<file path="src/rtl/fetch_pkg.sv">
// fetch_pkg: shared constants, entry type and sizing helper for the fetch front end.
//   RESET_PC_DEFAULT    - PC after reset when the top is left at its defaults
//   INSTR_BYTES_DEFAULT - sequential PC increment
//   fetch_entry_t       - one reservation-queue slot {pc, instr, filled}
//   ptr_w()             - pointer width for a queue of a given depth
package fetch_pkg;

  localparam int unsigned XLEN_DEF            = 32;
  localparam logic [XLEN_DEF-1:0] RESET_PC_DEFAULT = 32'h0000_0000;
  localparam int unsigned INSTR_BYTES_DEFAULT = 4;

  typedef struct packed {
    logic [XLEN_DEF-1:0] pc;
    logic [XLEN_DEF-1:0] instr;
    logic                filled;
  } fetch_entry_t;

  function automatic int unsigned ptr_w(input int unsigned depth);
    return (depth < 2) ? 1 : $clog2(depth);
  endfunction

endpackage

</file>
<file path="src/rtl/fetch_queue.sv">
// fetch_queue: circular reservation queue between instruction memory and decode.
//   clk, rst_n      - clock, async active-low reset
//   flush           - clears every entry and pointer (wins over all other ops)
//   alloc, alloc_pc - reserve the tail entry for a request issued to address alloc_pc
//   fill, fill_data - write the oldest unfilled entry (ignored when none is pending)
//   pop             - retire the head entry
//   head_valid      - head entry exists and is filled
//   head_pc/instr   - head entry contents (zero while head_valid is low)
//   full, empty     - occupancy flags
//   unfilled        - number of allocated entries still waiting for data
module fetch_queue
  import fetch_pkg::*;
#(
  parameter int unsigned XLEN   = 32,
  parameter int unsigned QDEPTH = 4,
  localparam int unsigned PW    = ptr_w(QDEPTH)
) (
  input  logic            clk,
  input  logic            rst_n,
  input  logic            flush,
  input  logic            alloc,
  input  logic [XLEN-1:0] alloc_pc,
  input  logic            fill,
  input  logic [XLEN-1:0] fill_data,
  input  logic            pop,
  output logic            head_valid,
  output logic [XLEN-1:0] head_pc,
  output logic [XLEN-1:0] head_instr,
  output logic            full,
  output logic            empty,
  output logic [PW:0]     unfilled
);

  localparam int unsigned CW = PW + 1;

  logic [XLEN-1:0]   pc_mem    [QDEPTH];
  logic [XLEN-1:0]   instr_mem [QDEPTH];
  logic [QDEPTH-1:0] filled;
  logic [PW-1:0]     head, tail, fptr;
  logic [CW-1:0]     count, pend;
  logic              do_fill;

  // A fill with nothing outstanding is a protocol violation and is dropped.
  assign do_fill    = fill && (pend != '0);
  assign full       = (count == CW'(QDEPTH));
  assign empty      = (count == '0);
  assign unfilled   = pend;
  assign head_valid = !empty && filled[head];
  assign head_pc    = head_valid ? pc_mem[head]    : '0;
  assign head_instr = head_valid ? instr_mem[head] : '0;

  always_ff @(posedge clk or negedge rst_n) begin
    if (!rst_n) begin
      head   <= '0;
      tail   <= '0;
      fptr   <= '0;
      count  <= '0;
      pend   <= '0;
      filled <= '0;
    end else if (flush) begin
      head   <= '0;
      tail   <= '0;
      fptr   <= '0;
      count  <= '0;
      pend   <= '0;
      filled <= '0;
    end else begin
      // alloc (tail) and fill (fptr) never hit the same slot: when pend==0
      // no fill happens, otherwise fptr trails tail.
      if (alloc) begin
        tail         <= tail + PW'(1);
        filled[tail] <= 1'b0;
      end
      if (do_fill) begin
        fptr         <= fptr + PW'(1);
        filled[fptr] <= 1'b1;
      end
      if (pop) head <= head + PW'(1);
      count <= count + CW'(alloc) - CW'(pop);
      pend  <= pend + CW'(alloc) - CW'(do_fill);
    end
  end

  // Payload storage needs no reset; outputs are masked by head_valid.
  always_ff @(posedge clk) begin
    if (alloc && !flush)   pc_mem[tail]    <= alloc_pc;
    if (do_fill && !flush) instr_mem[fptr] <= fill_data;
  end

endmodule

</file>
<file path="src/rtl/fetch_unit.sv">
// fetch_unit: instruction-fetch front end. Owns the PC, issues in-order requests
// to a variable-latency instruction memory, buffers returned words and hands
// them to decode; a redirect flushes the queue and discards in-flight responses.
//   clk, rst_n                        - clock, async active-low reset
//   imem_req_valid/ready/addr         - request channel to instruction memory
//   imem_rsp_valid/data               - in-order response channel
//   redirect_valid/pc                 - taken branch / jump from a later stage
//   id_valid/ready/instr/pc/pc_plus4  - handshake to decode
//   busy                              - queue non-empty or responses still to discard
module fetch_unit
  import fetch_pkg::*;
#(
  parameter int unsigned     XLEN        = 32,
  parameter logic [XLEN-1:0] RESET_PC    = RESET_PC_DEFAULT,
  parameter int unsigned     QDEPTH      = 4,
  parameter int unsigned     INSTR_BYTES = INSTR_BYTES_DEFAULT
) (
  input  logic            clk,
  input  logic            rst_n,
  output logic            imem_req_valid,
  input  logic            imem_req_ready,
  output logic [XLEN-1:0] imem_req_addr,
  input  logic            imem_rsp_valid,
  input  logic [XLEN-1:0] imem_rsp_data,
  input  logic            redirect_valid,
  input  logic [XLEN-1:0] redirect_pc,
  output logic            id_valid,
  input  logic            id_ready,
  output logic [XLEN-1:0] id_instr,
  output logic [XLEN-1:0] id_pc,
  output logic [XLEN-1:0] id_pc_plus4,
  output logic            busy
);

  localparam int unsigned PW = ptr_w(QDEPTH);
  // Back-to-back redirects can stack discards beyond one queue's worth while
  // the memory is slow, so the drop counter gets extra headroom.
  localparam int unsigned DW = PW + 4;

  logic [XLEN-1:0] pc_q;
  logic [XLEN-1:0] redir_target;
  logic [DW-1:0]   drop_cnt, drop_nxt, drop_sum;
  logic            q_full, q_empty, head_valid;
  logic [PW:0]     unfilled;
  logic [XLEN-1:0] head_pc, head_instr;
  logic            accept, rsp_drop, rsp_fill, pop;

  assign redir_target = redirect_pc & ~XLEN'(3);

  // Gated by rst_n so every output except the address reads zero in reset.
  assign imem_req_valid = rst_n && !redirect_valid && !q_full;
  assign imem_req_addr  = pc_q;
  assign accept         = imem_req_valid && imem_req_ready;

  assign rsp_drop = imem_rsp_valid && (drop_cnt != '0);
  assign rsp_fill = imem_rsp_valid && (drop_cnt == '0) && !redirect_valid;

  assign id_valid    = head_valid && !redirect_valid;
  assign pop         = id_valid && id_ready;
  assign id_instr    = id_valid ? head_instr : '0;
  assign id_pc       = id_valid ? head_pc : '0;
  assign id_pc_plus4 = id_valid ? head_pc + XLEN'(INSTR_BYTES) : '0;

  assign busy = !q_empty || (drop_cnt != '0);

  // On redirect every still-unfilled entry becomes a response to discard;
  // a response landing in the redirect cycle is consumed right away.
  always_comb begin
    drop_sum = drop_cnt + DW'(unfilled);
    drop_nxt = drop_cnt;
    if (redirect_valid) begin
      drop_nxt = (imem_rsp_valid && (drop_sum != '0)) ? drop_sum - DW'(1) : drop_sum;
    end else if (rsp_drop) begin
      drop_nxt = drop_cnt - DW'(1);
    end
  end

  always_ff @(posedge clk or negedge rst_n) begin
    if (!rst_n) begin
      pc_q     <= RESET_PC;
      drop_cnt <= '0;
    end else begin
      drop_cnt <= drop_nxt;
      if (redirect_valid) pc_q <= redir_target;
      else if (accept)    pc_q <= pc_q + XLEN'(INSTR_BYTES);
    end
  end

  fetch_queue #(
    .XLEN   (XLEN),
    .QDEPTH (QDEPTH)
  ) u_queue (
    .clk        (clk),
    .rst_n      (rst_n),
    .flush      (redirect_valid),
    .alloc      (accept),
    .alloc_pc   (pc_q),
    .fill       (rsp_fill),
    .fill_data  (imem_rsp_data),
    .pop        (pop),
    .head_valid (head_valid),
    .head_pc    (head_pc),
    .head_instr (head_instr),
    .full       (q_full),
    .empty      (q_empty),
    .unfilled   (unfilled)
  );

endmodule
</file>
<file path="config.mk">
export PLATFORM = asap7
export DESIGN_NAME = fetch_unit
export DESIGN_NICKNAME = d
export VERILOG_FILES = /design/src/rtl/fetch_pkg.sv /design/src/rtl/fetch_queue.sv /design/src/rtl/fetch_unit.sv
export SDC_FILE = /design/constraint.sdc
export NUM_CORES = 1
export LEC_CHECK = 0
export BUFFER_PORTS_ARGS = -buffer_cell BUFx2_ASAP7_75t_R
export CAP_MARGIN = 20
export CELL_PAD_IN_SITES_DETAIL_PLACEMENT = 0
export CELL_PAD_IN_SITES_GLOBAL_PLACEMENT = 1
export CORE_MARGIN = 2.5
export CORE_UTILIZATION = 38
export CORNER = TC
export DETAILED_ROUTE_END_ITERATION = 10
export PLACE_DENSITY_LB_ADDON = 0.1
export SYNTH_ARGS = -nofsm -noshare
export SYNTH_HDL_FRONTEND = slang
export SYNTH_SLANG_ARGS = --single-unit
export TNS_END_PERCENT = 10
</file>
<file path="constraint.sdc">
# times in ps, capacitances in fF
create_clock -name clk -period 1059 [get_ports clk]
set_input_delay 158.85 -clock clk [delete_from_list [all_inputs] [get_ports clk]]
set_output_delay 158.85 -clock clk [all_outputs]
set_load 10 [all_outputs]
</file>
Yosys cells after proc, flatten, opt, wreduce, memory -nomap -nowiden
Memories as Yosys holds them, arrays and structs flattened.
Cells that the tools add are included.
{ "totals": {"word_cells": 91, "n_memories": 2, "ramBits": 256, "output_inout_bits": 131, "ff_bits": 54, "inputBits": 70} }
{ "classes": {"addsub": 12, "n_eq_ne": 1, "muxes": 32, "n_reduce_logical": 28, "order_cmp": 5, "n_bitwise": 3} }
{ "memory_table": {"columns": ["memory", "depth", "word_bits", "rd", "rd_ports_with_merged_regs", "wr", "line", "text"], "rows": [
  ["u_queue.instr_mem", 4, 32, 1, 0, 1, "fetch_queue.sv:37", "logic [XLEN-1:0] instr_mem [QDEPTH];"],
  ["u_queue.pc_mem", 4, 32, 1, 0, 1, "fetch_queue.sv:36", "logic [XLEN-1:0] pc_mem [QDEPTH];"]
]} }
{ "op_table": {"columns": ["cell", "n"], "rows": [
  ["two-way mux 32 bit", 7],
  ["adder 32 x 3 -> 32 bit, second input constant", 2],
  ["two-way mux 6 bit", 3],
  ["two-way mux 4 bit", 4],
  ["logical AND 1 bit", 15],
  ["two-way mux 2 bit", 6],
  ["nonzero test 6 bit", 2],
  ["subtractor 6 x 1 -> 6 bit, second input constant", 2],
  ["< comparator 2 x 3 -> 1 bit, second input constant", 3],
  ["nonzero test 2 bit", 4],
  ["two-way mux 1 bit", 7],
  ["adder 2 x 1 -> 2 bit, second input constant", 3],
  ["adder 3 x 1 -> 3 bit", 2],
  ["adder 6 x 3 -> 6 bit", 1],
  ["logical NOT 6 bit", 1],
  ["two-way mux 3 bit", 2],
  ["subtractor 3 x 1 -> 3 bit", 2],
  ["AND 4 bit", 1],
  ["demux 1 bit (select 2 bit)", 2],
  [">= comparator 2 x 1 -> 1 bit, second input constant", 2],
  ["NOT 4 bit", 1],
  ["OR 4 bit", 1],
  ["== test 3 bit, second input constant", 1],
  ["logical NOT 1 bit", 3],
  ["4 further kinds", 4]
]} }

Longest topological paths before layout
Gate-level depths: netlist of run 1.
{ "depth": {"ltp_word": 11, "depth_mapped": 12} }

Hierarchy
From an unflattened synthesis of run 1, not the netlist that was laid out.
{ "hier_totals": {"cells_unflattened": 1848, "area_unflattened_um2": 237.027} }
{ "modules_own_cells": {"columns": ["module", "area_each_um2", "instances", "cells_per_inst"], "rows": [
  ["fetch_queue", 182.425, 1, 1375],
  ["fetch_unit", 54.602, 1, 473]
]} }

Worst setup path after synthesis of run 1
OpenSTA, ideal clock, no wires.
{ "synth_path": {"path_kind": "register to output", "startpoint": "register u_queue.head[0]", "endpoint": "output port id_pc_plus4[28]", "stages_incl_launch_ff": 13, "arrival_time_ps": 408.4, "path_slack_ps": 491.7, "cell_sequence": "DFFASRHQNx1 -> BUFx6f -> BUFx6f -> BUFx3 -> OR2x2 -> OAI21x1 -> AO21x1 -> AND4x1 -> AND4x1 -> AND3x4 -> BUFx6f -> AO21x1 -> AND3x1"} }
{ "synth_between": {"elab_chain_len": 6, "word_cells_on_any_way": 8, "cone_classes": "1 x add/sub; 4 x mux; 2 x reduce/logical; 1 x memory"} }
{ "synth_rtl": {"columns": ["item", "line", "text"], "rows": [
  ["from (decl)", "fetch_queue.sv:39", "logic [PW-1:0] head, tail, fptr;"],
  ["from (signal assigned)", "fetch_queue.sv:78", "if (pop) head <= head + PW'(1);"],
  ["binary-select mux 1 bit (select 2 bit)", "fetch_queue.sv:48", "assign head_valid = !empty && filled[head];"],
  ["two-way mux 1 bit (not written as such)", "fetch_queue.sv:48", null],
  ["logical AND 1 bit", "fetch_queue.sv:48", null],
  ["two-way mux 32 bit", "fetch_queue.sv:49", "assign head_pc = head_valid ? pc_mem[head] : '0;"],
  ["adder 32 x 3 -> 32 bit", "fetch_unit.sv:62", "assign id_pc_plus4 = id_valid ? head_pc + XLEN'(INSTR_BYTES) : '0;"],
  ["two-way mux 32 bit *", "fetch_unit.sv:62", null],
  ["to (decl)", "fetch_unit.sv:31", "output logic [XLEN-1:0] id_pc_plus4,"]
]} }
Every way passes the cells marked *; elsewhere a longest branch is shown, timed or not. The select of a mux whose other input is x is not followed.

Final worst setup path of run 1
{ "layout_path": {"startpoint": "register u_queue.head[1]", "endpoint": "output port id_pc_plus4[25]"} }
The elaborated chain is that of the path after synthesis.

==> results by group, run 1 <==
Yosys
  • Cell taking the most area after synthesis: DFFHQNx1
  • Syn Area/Cell: 0.1260 sq um
  • Synth area leaders: DFFHQNx1 (32%), NAND2x1 (9.4%), DFFASRHQNx1 (8.7%), AO21x1 (8.3%), OA21x2 (7.4%)
  • Top-count cell post-synth: DFFHQNx1
  • FF+latch count, synth: 300
  • Post-Syn Area: 226.4 sq um
  • Simple logic cell fraction of the synthesized area: 23.21%
  • Compound-Gate Fraction of Synth Area: 25.17%
  • Xor/xnor share of the synthesized area: 2.551%
  • Primary FF master, synth: DFFHQNx1
  • Top post-synthesis cells by count: DFFHQNx1 (248), NAND2x1 (242), AO21x1 (215), INVx1 (165), OA21x2 (164)
  • Cells after Synth: 1796
  • Post-synth top area share: 31.95%
  • Async set-or-reset flop fraction in the synthesized netlist: 17.33%
  • Synth warn: 1
  • Register area share after synthesis: 40.66%
  • Combinational family with the most area after synthesis: compound AO/OA/AOI/OAI gates
  • Synth cell types: 42
  • Adder-Cell Fraction of Synth Area: 0.2705%

Timing
  • Clock Skew: 8.392 ps
  • Final Setup Violations: 0
  • Rel. slew slack: 24.46%
  • Final period util: 83.34%
  • Worst-margin pin slew: 241.7 ps
  • RSZ-0062 raised after global routing: false
  • Aggregate negative setup slack: 0 ps
  • Final min period: 882.6 ps
  • Fin worst setup slack: 176.4 ps
  • Fin. Hold Viols: 0
  • Max Transition Viols Final: 0
  • F_max: 1133 MHz

Power and ir drop
  • Sequential power share: 47.9%
  • Net load switching power: 0.2688 mW
  • Sw frac: 28.59%
  • Pleak: 238.9 nW
  • Clock network fraction of total power: 27.9%
  • Tot Pwr: 0.9401 mW
  • Cell Int Power: 0.6711 mW
  • PwrDens: 3810 mW/mm^2
  • Logic pwr share: 24.1%
  • Worst vdd ir: 1.518 mV

Floorplan
  • Ports: 201
  • Die height: 29.41 um
  • DIE WIDTH: 29.41 um
  • Core area: 585.2 sq um
  • DIE AREA: 864.7 sq um
  • Num rows: 89
  • Initial core utilization: 38.68%

Detailed routing
  • Routed M2 length: 2318 um
  • Wirelength per Cell: 2.662 um
  • DR DRC count: 0
  • Initial DRC Count: 353
  • M3 WL: 2674 um
  • First-pass DRT Iterations: 4
  • DR vias: 15970
  • DR WL M4: 488 um
  • WL final: 5679 um
  • Via density: 7.489
  • Antenna viol nets, final: 0

Outcome
  • Status: completed

Place
  • Detail Placement HPWL: 3772 um
  • DP Worst Slack: 262.7 ps
  • Port Buffers: 192
  • GPL Wtd Cong: 0.5414
  • Placed cell area: 239.1 sq um

Finish
  • Fin nets: 2016
  • Synthesis-to-finish area growth: 8.998%
  • Share of cells above drive strength 1: 36.27%
  • Ant. Diodes: 0
  • Final std cell area, no fill: 246.7 sq um

CTS
  • Post-CTS Setup Inserts: 0
  • Skew-Pair Late Insertion Delay: 88 ps
  • Worst-path clk slew: 17 ps
  • CTS tree: done
  • Clk sinks: 300
  • Inserted Clock Buffers: 19
  • Post_cts resized: 0
  • Longest Clk Path Bufs: 3
  • CTS root buf: BUFx8
  • H-tree depth: 1
  • Hold buffers post-CTS: 0

Setup path
  • Critical Path RT: 900 ps
  • Critical path type: reg -> out
  • Worst Path Arrival: 724 ps
  • Worst setup SP type: flop
  • CP endpoint kind: output port
  • CP Max Fanout: 36

Job
  • Max Cap Viol: 0

GRT
  • First-pass GRT wire length: 8428 um
  • GRT Util Overall: 7.636%
  • Aggregate global routing overflow: 0
  • Pin count of the biggest net entering global routing: 85
  • Vias in the first global route: 14380

Worst hold path
  • Worst hold path type: reg -> reg
## path summary, 6_finish.rpt
kind / slack, ps / end / cells past startpoint / startpoint
max in group asynchronous: 858 / imem_req_addr[6] / 2 / rst_n
worst min register to register: 64 / u_queue.pc_mem[1][23] / 2 / u_queue.pc_mem[1][23]
worst max-delay path: 176 / id_pc_plus4[25] / 9 / u_queue.head[1]
worst max register to register: 438 / u_queue.count[2] / 10 / u_queue.head[1]
worst min-delay path: 64 / u_queue.pc_mem[1][23] / 2 / u_queue.pc_mem[1][23]
min in group asynchronous: 82 / imem_req_addr[28] / 1 / rst_n
## critical path: stages, from the launching register on
cell         delay (ps)
DFFASRHQNx1         138
INVx2                99
OA211x2              77
OA21x2               69
AND4x1               58
AND2x4               42
AND3x4               39
XOR2x2               39
AND2x2               19
BUFx2                38
## registers in the layout, summed over array words and instances (netlist names)
name / flops
u_queue.instr_mem: 128
u_queue.pc_mem: 120
imem_req_addr: 30
drop_cnt: 6
u_queue.filled: 4
u_queue.count: 3
u_queue.unfilled: 3
u_queue.fptr: 2
u_queue.head: 2
u_queue.tail: 2
## cells in the final DEF (no fill, tap or decap), types with 6 or more instances in the layout
cell type | synthesis | layout
DFFHQNx1 | 248 | 248
NAND2x1 | 242 | 242
AO21x1 | 215 | 215
BUFx2 | 131 | 197
OA21x2 | 164 | 164
INVx1 | 165 | 163
OA211x2 | 107 | 107
AND2x2 | 103 | 103
NOR2x1 | 84 | 84
AND3x1 | 67 | 67
DFFASRHQNx1 | 52 | 52
TIEHIx1 | 1 | 52
OR2x2 | 41 | 41
AO32x1 | 26 | 26
OAI21x1 | 26 | 26
XNOR2x2 | 24 | 24
BUFx3 | 4 | 17
OR3x1 | 16 | 16
BUFx16f | 0 | 16
XOR2x2 | 12 | 12
AND4x1 | 11 | 11
AND5x1 | 6 | 6
AOI21x1 | 6 | 6
TIELOx1 | 1 | 6
## kinds of logic (layout without fill, tap and decap cells)
logic type                 count (synthesis)  count (layout)
AOI/OAI and AO/OA                        559             559
xor gates and xnor gates                  36              36
adders and majority gates                  3               3
buffers and inverters                    309             412
DFF                                      300             300
other                                      2              58
and+or+nand+nor                          587             587
## routing by layer
metal,part of all wire (%),track usage (%)
M7,0,0
M6,0,0
M5,3.5,1.704
M4,8.6,2.480
M3,47,15.43
M2,41,17.42
## through the flow
stage,utilization (%),instances,hold WS (ps)
floorplan,-,1852,63.01
global placement,40.85,2100,64.21
detailed placement,40.85,2100,64.08
CTS,42.16,2133,64.70
global route,42.16,2133,65.56
finish,42.16,2133,64.36
## final cells by class
class	count	area, sq um
multi-input cells	1185	115.9
inverters	166	7.319
clock inverters	3	0.4811
repair buffers	213	16.07
tie cells	58	2.537
flip-flops and latches	300	92.03
clock buffers	30	7.188
well taps	178	5.190
fillers	3087	338.5
## power groups by stage
stage | combinational (mW) | clock [mW] | sequential, mW
finish | 0.227 | 0.263 | 0.451
global route | 0.238 | 0.277 | 0.453
CTS | 0.228 | 0.268 | 0.451
detailed placement | 0.227 | 0 | 0.461
global placement | 0.226 | 0 | 0.461
floorplan | 0.211 | 0 | 0.449
No activity file was read; power rests on OpenSTA's default activity.
==> inputs of run 2 (changes only) <==
ABC_AREA = 1   (was unset)
clock period = 730 ps   (was 1059 ps; I/O delays follow)
==> run 2 against run 1 <==
  * Cell area rose by 9.7%
  * Critical path type unchanged
  * Combinational power up 27%
  * Sequential power rose by 34%
==> results by group, run 2 <==
Finish
  • Commonest non-fill, non-tap cell in the layout: NOR2x1
  • Filler cells: 3306 (+7.1%)
  • Most flops, register: u_queue.instr_mem
  • Area of the multi-input gates: 138.2 sq um (+19%)
  • Share of cells above drive strength 1: 20.28% (-16 points)
  • Fin nets: 2205 (+9.4%)
  • Commonest non-fill, non-tap cells in the layout: NOR2x1 (416), AO21x1 (415), DFFHQNx1 (248)
  • Max FFs per register: 128 (unchanged)
  • Reg area: 92.03 sq um (unchanged)
  • Synthesis-to-finish area growth: 8.954% (about the same)
  • Final Core Density: 42.30% (+0.14 points)
  • Ant. Diodes: 0 (unchanged)

Yosys
  • Synth area leaders: DFFHQNx1 (29%), NOR2x1 (15%), AO21x1 (15%), DFFASRHQNx1 (7.9%), NAND2x1 (4.9%)
  • Cell taking the most area after synthesis: DFFHQNx1
  • Syn Area/Cell: 0.1264 sq um (+0.33%)
  • Top post-synthesis cells by count: NOR2x1 (416), AO21x1 (415), DFFHQNx1 (248), NAND2x1 (140), INVx1 (107)
  • Top-count cell post-synth: NOR2x1
  • Async set-or-reset flop fraction in the synthesized netlist: 17.33% (unchanged)
  • Register area share after synthesis: 37.04% (-3.6 points)
  • Cells after Synth: 1965 (+9.4%)
  • Primary FF master, synth: DFFHQNx1
  • Synth cell types: 42 (unchanged)
  • Post-Syn Area: 248.5 sq um (+9.8%)
  • Synth warn: 1 (unchanged)
  • Post-synth top area share: 29.10% (-2.8 points)
  • FF+latch count, synth: 300 (unchanged)

CTS
  • Skew-Pair Late Insertion Delay: 91 ps (+3 ps)
  • Clk sinks: 300 (unchanged)
  • H-tree depth: 1 (unchanged)
  • Inserted Clock Buffers: 19 (unchanged)
  • Hold buffers post-CTS: 0 (unchanged)
  • Worst-path clk slew: 18 ps (about the same)
  • CTS root buf: BUFx8
  • CTS tree: done
  • Longest Clk Path Bufs: 3 (unchanged)

Setup path
  • Worst path slowest cell: DFFASRHQNx1
  • Crit path largest cell delay: 78 ps (-60 ps)
  • CP Max Fanout: 62 (+72%)
  • CP endpoint kind: output port
  • Critical path type: reg -> out
  • Worst Path Arrival: 585 ps (-139 ps)
  • Worst setup SP type: flop
  • Crit-path cells: BUFx10 > AOI21x1 > NAND2x1 > AOI21x1 > BUFx6f > NAND2x1 > NOR2x1 > NAND2x2 > NOR2x2 > NAND2x1 > OAI21x1 > AOI21x1 > BUFx2
  • Critical Path RT: 621 ps (-280 ps)

GRT
  • Vias in the first global route: 15420 (+7.3%)
  • Pin count of the biggest net entering global routing: 72 (-15%)
  • First-pass GRT wire length: 9093 um (+7.9%)
  • GRT Util Overall: 7.601% (-0.035 points)
  • Aggregate global routing overflow: 0 (unchanged)

Place
  • GPL Wtd Cong: 0.5554 (+2.6%)
  • Port Buffers: 192 (unchanged)
  • Detail Placement HPWL: 4310 um (+14%)

Timing
  • Clock Skew: 9.960 ps (+1.568 ps)
  • Aggregate negative setup slack: 0 ps (unchanged)
  • Rel. slew slack: 21.60% (-2.9 points)
  • F_max: 1440 MHz
  • Final Setup Violations: 0 (unchanged)
  • Max Transition Viols Final: 0 (unchanged)
  • RSZ-0062 raised after global routing: false
  • Final period util: 95.16%
  • Final min period: 694.6 ps
  • Fin. Hold Viols: 0 (unchanged)
  • Worst-margin pin slew: 250.9 ps (+9.167 ps)

Detailed routing
  • First-pass DRT Iterations: 4 (unchanged)
  • Wirelength per Cell: 2.565 um (-3.7%)
  • DR DRC count: 0 (unchanged)
  • Initial DRC Count: 274 (-22%)
  • DR vias: 16960 (+6.2%)
  • Antenna viol nets, final: 0 (unchanged)
  • Via density: 7.132 (-4.8%)
  • WL final: 6099 um (+7.4%)

Outcome
  • Status: completed

Floorplan
  • Ports: 201 (unchanged)
  • DIE WIDTH: 30.57 um (+4.0%)
  • Core area: 640.0 sq um (+9.4%)
  • DIE AREA: 934.5 sq um (+8.1%)
  • Num rows: 93 (+4.5%)
  • Die height: 30.57 um (+4.0%)
  • Initial core utilization: 38.82% (+0.15 points)

Power and ir drop
  • PwrDens: 4849 mW/mm^2 (+27%)
  • Sequential power share: 46.1% (-1.8 points)
  • Pleak: 237.3 nW (-0.65%)
  • Worst vdd ir: 1.644 mV (+8.3%)
  • Sw frac: 30.24% (+1.7 points)
  • Logic pwr share: 22.0% (-2.1 points)
  • Clock network fraction of total power: 31.8% (+3.9 points)
  • Net load switching power: 0.3970 mW (+48%)
  • Cell Int Power: 0.9154 mW (+36%)

Worst hold path
  • Worst hold path type: in -> reg

Job
  • Max Cap Viol: 0 (unchanged)
[run 2: cell types whose count changed after synthesis, sizes merged, moves of 52 or more]
cell	delta
INV	-52
AOI21	+63
AO21	+198
OA21	-116
AND2	-58
NOR2	+351
OA211	-106
NAND2	-85
[run 2: kinds of logic after synthesis]
logic type               count (synthesis)  share of synthesized area [%]
XOR/XNOR                                24                          1.555
adder cells (fa/ha/maj)                  3                         0.2464
buffers and inverters                  248                          7.323
other                                    2                        0.03521
AND/OR/NAND/NOR                        747                          28.43
flip-flops                             300                          37.04
AO/OA/AOI/OAI                          641                          25.37
[run 2: worst max-delay path, delay by kind of cell (launching register included)]
kind            cells  cell delay (ps)
compound gates      4              100
flops               1               78
buf+inv             3              150
simple gates        6              141
[run 2: routing by layer]
layer	track usage [%]	part of all wire [%]	wire (um)
M7	0	0	0
M6	0	0	0
M5	1.743	3.6	222
M4	2.088	7.3	448
M3	14.07	44	2660
M2	19.22	45	2768
[run 2: path summary, 6_finish.rpt]
check / from / endpoint / slack, ps / depth (start not counted)
max: u_queue.head[1] / id_pc_plus4[29] / 35 / 13
min: redirect_pc[21] / imem_req_addr[21] / 38 / 3
max reg2reg: u_queue.head[1] / u_queue.count[2] / 246 / 13
min reg2reg: u_queue.pc_mem[2][3] / u_queue.pc_mem[2][3] / 65 / 2
max in group asynchronous: rst_n / u_queue.head[0] / 615 / 2
min in group asynchronous: rst_n / imem_req_addr[31] / 59 / 2
[run 2: cell type report]
type	instances	area share (%)
tie	58	0.9371
clock buffer	29	2.941
clock inverter	5	0.1993
inverter	114	1.955
multi-input combinational	1415	51.03
sequential	300	33.99
tap	233	2.510
timing repair buffer	224	6.430
[run 2: through the flow]
stage          hold slack, ps  std cells  area [sq um]  power [mW]  setup WS (ps)
5_1_grt                 31.39       2378         270.7       1.352          10.85
2_1_floorplan           63.64       2021         250.9      0.8659          259.2
3_3_place_gp            64.98       2342         262.0      0.9095          105.4
4_1_cts                 30.61       2376         270.5       1.322         0.5232
3_5_place_dp            64.82       2342         262.0      0.9105          104.6
6_report                37.66       2378         270.7       1.313          35.36
[run 2: power by group through the flow]
| stage | Combinational (mW) | Clock [mW] | Sequential [mW] |
|---|---|---|---|
| floorplan | 0.252 | 0 | 0.614 |
| CTS | 0.291 | 0.424 | 0.606 |
| detailed placement | 0.290 | 0 | 0.621 |
| global route | 0.305 | 0.439 | 0.608 |
| finish | 0.289 | 0.418 | 0.606 |
| global placement | 0.289 | 0 | 0.621 |
[run 2: what timing repair did]
item,CTS,global route
setup buffers,0,2
endpoints found under the setup margin,0,11
resized for setup,0,2
==> inputs of run 3 (changes only) <==
BUFFER_PORTS_ARGS = unset   (was -buffer_cell BUFx2_ASAP7_75t_R)
DONT_BUFFER_PORTS = 1   (was unset)
==> run 3 against run 2 <==
  * Combinational power shrank 6%
  * Largest cell class unchanged
  * Flip-flop and latch count is the same
  * Register-to-register slack lost 58 ps
  * Non-clock buffer count shrank 196
  * Die area is the same
  * Utilization shrank 2.4 points
  * Cell count shrank 8.2%
  * Count of clock-buffer cells in the layout shrank 4
  * Worst setup slack gained 0.92 ps
==> results by group, run 3 (synthesis results as in run 2) <==
Power and ir drop
  • Logic pwr share: 21.7% (-0.3 points)
  • Worst vdd ir: 1.700 mV (+3.4%)
  • PwrDens: 4918 mW/mm^2 (+1.4%)
  • Sequential power share: 48.3% (+2.2 points)
  • Net load switching power: 0.3904 mW (-1.7%)
  • Clock network fraction of total power: 30.0% (-1.8 points)
  • Cell Int Power: 0.8637 mW (-5.6%)
  • Pleak: 214.7 nW (-9.5%)
  • Sw frac: 31.12% (+0.88 points)

Outcome
  • Status: completed

Floorplan
  • Die height: 30.57 um (unchanged)
  • Num rows: 93 (unchanged)
  • Ports: 201 (unchanged)
  • DIE AREA: 934.5 sq um (unchanged)
  • Core area: 640.0 sq um (unchanged)
  • Initial core utilization: 38.82% (unchanged)
  • DIE WIDTH: 30.57 um (unchanged)

Finish
  • Share of cells above drive strength 1: 12.26% (-8.0 points)
  • Fin nets: 2009 (-8.9%)
  • Commonest non-fill, non-tap cell in the layout: NOR2x1
  • Commonest non-fill, non-tap cells in the layout: NOR2x1 (416), AO21x1 (415), DFFHQNx1 (248)
  • Synthesis-to-finish area growth: 2.653%
  • Ant. Diodes: 0 (unchanged)
  • Max FFs per register: 128 (unchanged)
  • Final std cells w/o fill: 2182 (-8.2%)
  • Most flops, register: u_queue.instr_mem
  • Filler cells: 3266 (-1.2%)

CTS
  • Worst-path clk slew: 21 ps (+3 ps)
  • H-tree depth: 1 (unchanged)
  • CTS tree: done
  • Inserted Clock Buffers: 19 (unchanged)
  • Longest Clk Path Bufs: 3 (unchanged)
  • Skew-Pair Late Insertion Delay: 92 ps (about the same)
  • CTS root buf: BUFx8
  • Clk sinks: 300 (unchanged)

GRT
  • Aggregate global routing overflow: 0 (unchanged)
  • First-pass GRT wire length: 8845 um (-2.7%)
  • Vias in the first global route: 14310 (-7.2%)
  • Pin count of the biggest net entering global routing: 75 (+4.2%)
  • GRT Util Overall: 7.517% (-0.083 points)

Setup path
  • Critical path type: reg -> out
  • R2R cell count: 9 (-4)
  • Worst Path Arrival: 584 ps (about the same)
  • Worst path depth: 11 (-2)
  • CP endpoint kind: output port
  • Family with the most delay on the worst path: compound AO/OA/AOI/OAI gates
  • Worst Path Buf+Inv: 2 (-1)
  • CP Max Fanout: 36 (-42%)
  • Crit path largest cell delay: 89 ps (+11 ps)
  • Worst setup SP type: flop
  • Worst path slowest cell: DFFASRHQNx1
  • Critical Path RT: 621 ps (about the same)
  • Crit-path cells: BUFx3 > OAI21x1 > AOI21x1 > BUFx6f > NAND2x1 > NOR2x1 > NAND2x2 > NOR2x2 > NAND2x1 > OAI21x1 > AOI21x1

Detailed routing
  • First-pass DRT Iterations: 4 (unchanged)
  • Initial DRC Count: 337 (+23%)
  • WL final: 6039 um (-0.98%)
  • DR vias: 16110 (-5.0%)
  • Via density: 7.382 (+3.5%)
  • DR DRC count: 0 (unchanged)
  • Wirelength per Cell: 2.768 um (+7.9%)
  • Antenna viol nets, final: 0 (unchanged)

Place
  • Port Buffers: 0 (-100%)
  • Detail Placement HPWL: 4234 um (-1.8%)
  • GPL Wtd Cong: 0.5498 (-1.0%)
  • Placed Cells: 2146 (-8.4%)

Timing
  • F_max: 1442 MHz (+0.13%)
  • Fin. Hold Viols: 0 (unchanged)
  • RSZ-0062 raised after global routing: false
  • Final period util: 95.03% (-0.13 points)
  • Final min period: 693.7 ps (-0.9236 ps)
  • Max Transition Viols Final: 0 (unchanged)
  • Aggregate negative setup slack: 0 ps (unchanged)
  • Clock Skew: 11.17 ps (+1.214 ps)
  • Final Setup Violations: 0 (unchanged)
  • Rel. slew slack: 15.03% (-6.6 points)
  • Worst-margin pin slew: 271.9 ps (+21.01 ps)

Job
  • Max Cap Viol: 0 (unchanged)

Worst hold path
  • Hold Path Stages: 1 (-2)
  • Worst hold path type: in -> reg
==> run 3: repair_timing <==
| item | 4_1_cts | 5_1_grt |
|---|---|---|
| setup buffers | 0 | 1 |
| endpoints found under the hold margin | 52 | 0 |
| resized for setup | 1 | 0 |
| endpoints found under the setup margin | 3 | 5 |
| hold buffers | 1 | 0 |
==> run 3: power by group through the flow <==
stage / Sequential, mW / Combinational [mW] / Clock [mW]
after floorplan: 0.614 / 0.252 / 0
after global placement: 0.621 / 0.271 / 0
after detailed placement: 0.621 / 0.272 / 0
after CTS: 0.607 / 0.274 / 0.384
after global routing: 0.609 / 0.288 / 0.398
final: 0.606 / 0.273 / 0.376
==> run 3: final timing paths <==
path / endpoint / startpoint / slack, ps
worst max-delay path: id_pc_plus4[31] / u_queue.head[1] / 36
worst min-delay path: u_queue.instr_mem[0][16] / imem_rsp_data[16] / 20
worst max register to register: u_queue.pc_mem[0][9] / u_queue.count[1] / 189
worst min register to register: u_queue.pc_mem[2][11] / u_queue.pc_mem[2][11] / 65
max in group asynchronous: u_queue.filled[0] / rst_n / 605
min in group asynchronous: imem_req_addr[20] / rst_n / 54
==> run 3: layout make-up <==
cell class / instances / area, sq um / share of cell area, %
inverter: 114 / 5.293 / 2.075
clock inverter: 9 / 0.8602 / 0.3373
sequential: 300 / 92.03 / 36.08
tie: 58 / 2.537 / 0.9946
timing repair buffer: 28 / 2.858 / 1.120
multi-input combinational: 1415 / 138.2 / 54.17
tap: 233 / 6.794 / 2.664
clock buffer: 25 / 6.532 / 2.561
==> run 3: per-stage QoR <==
step	worst slack [ps]	hold WS (ps)	cell area (sq um)	util (%)	power [mW]
final	36.28	19.87	255.1	39.85	1.254
after global routing	3.318	10.25	255.1	39.85	1.294
after CTS	4.911	14.03	254.9	39.83	1.265
after detailed placement	97.43	64.78	247.4	38.66	0.8924
after global placement	100.4	65.00	247.4	38.66	0.8916
after floorplan	259.2	63.64	250.9	-	0.8659
==> run 3: layer usage <==
metal  share of wire (%)  wire length, um  vias to the layer above  global-route usage (%)
M1                     -                -                     6337                       -
M2                    44             2647                     8949                   18.47
M3                    43             2570                      681                   13.61
M4                   9.4              569                      135                   2.864
M5                   4.2              252                        4                   1.921
M6                     0                0                        2                       0
M7                     0                0                        -                       0
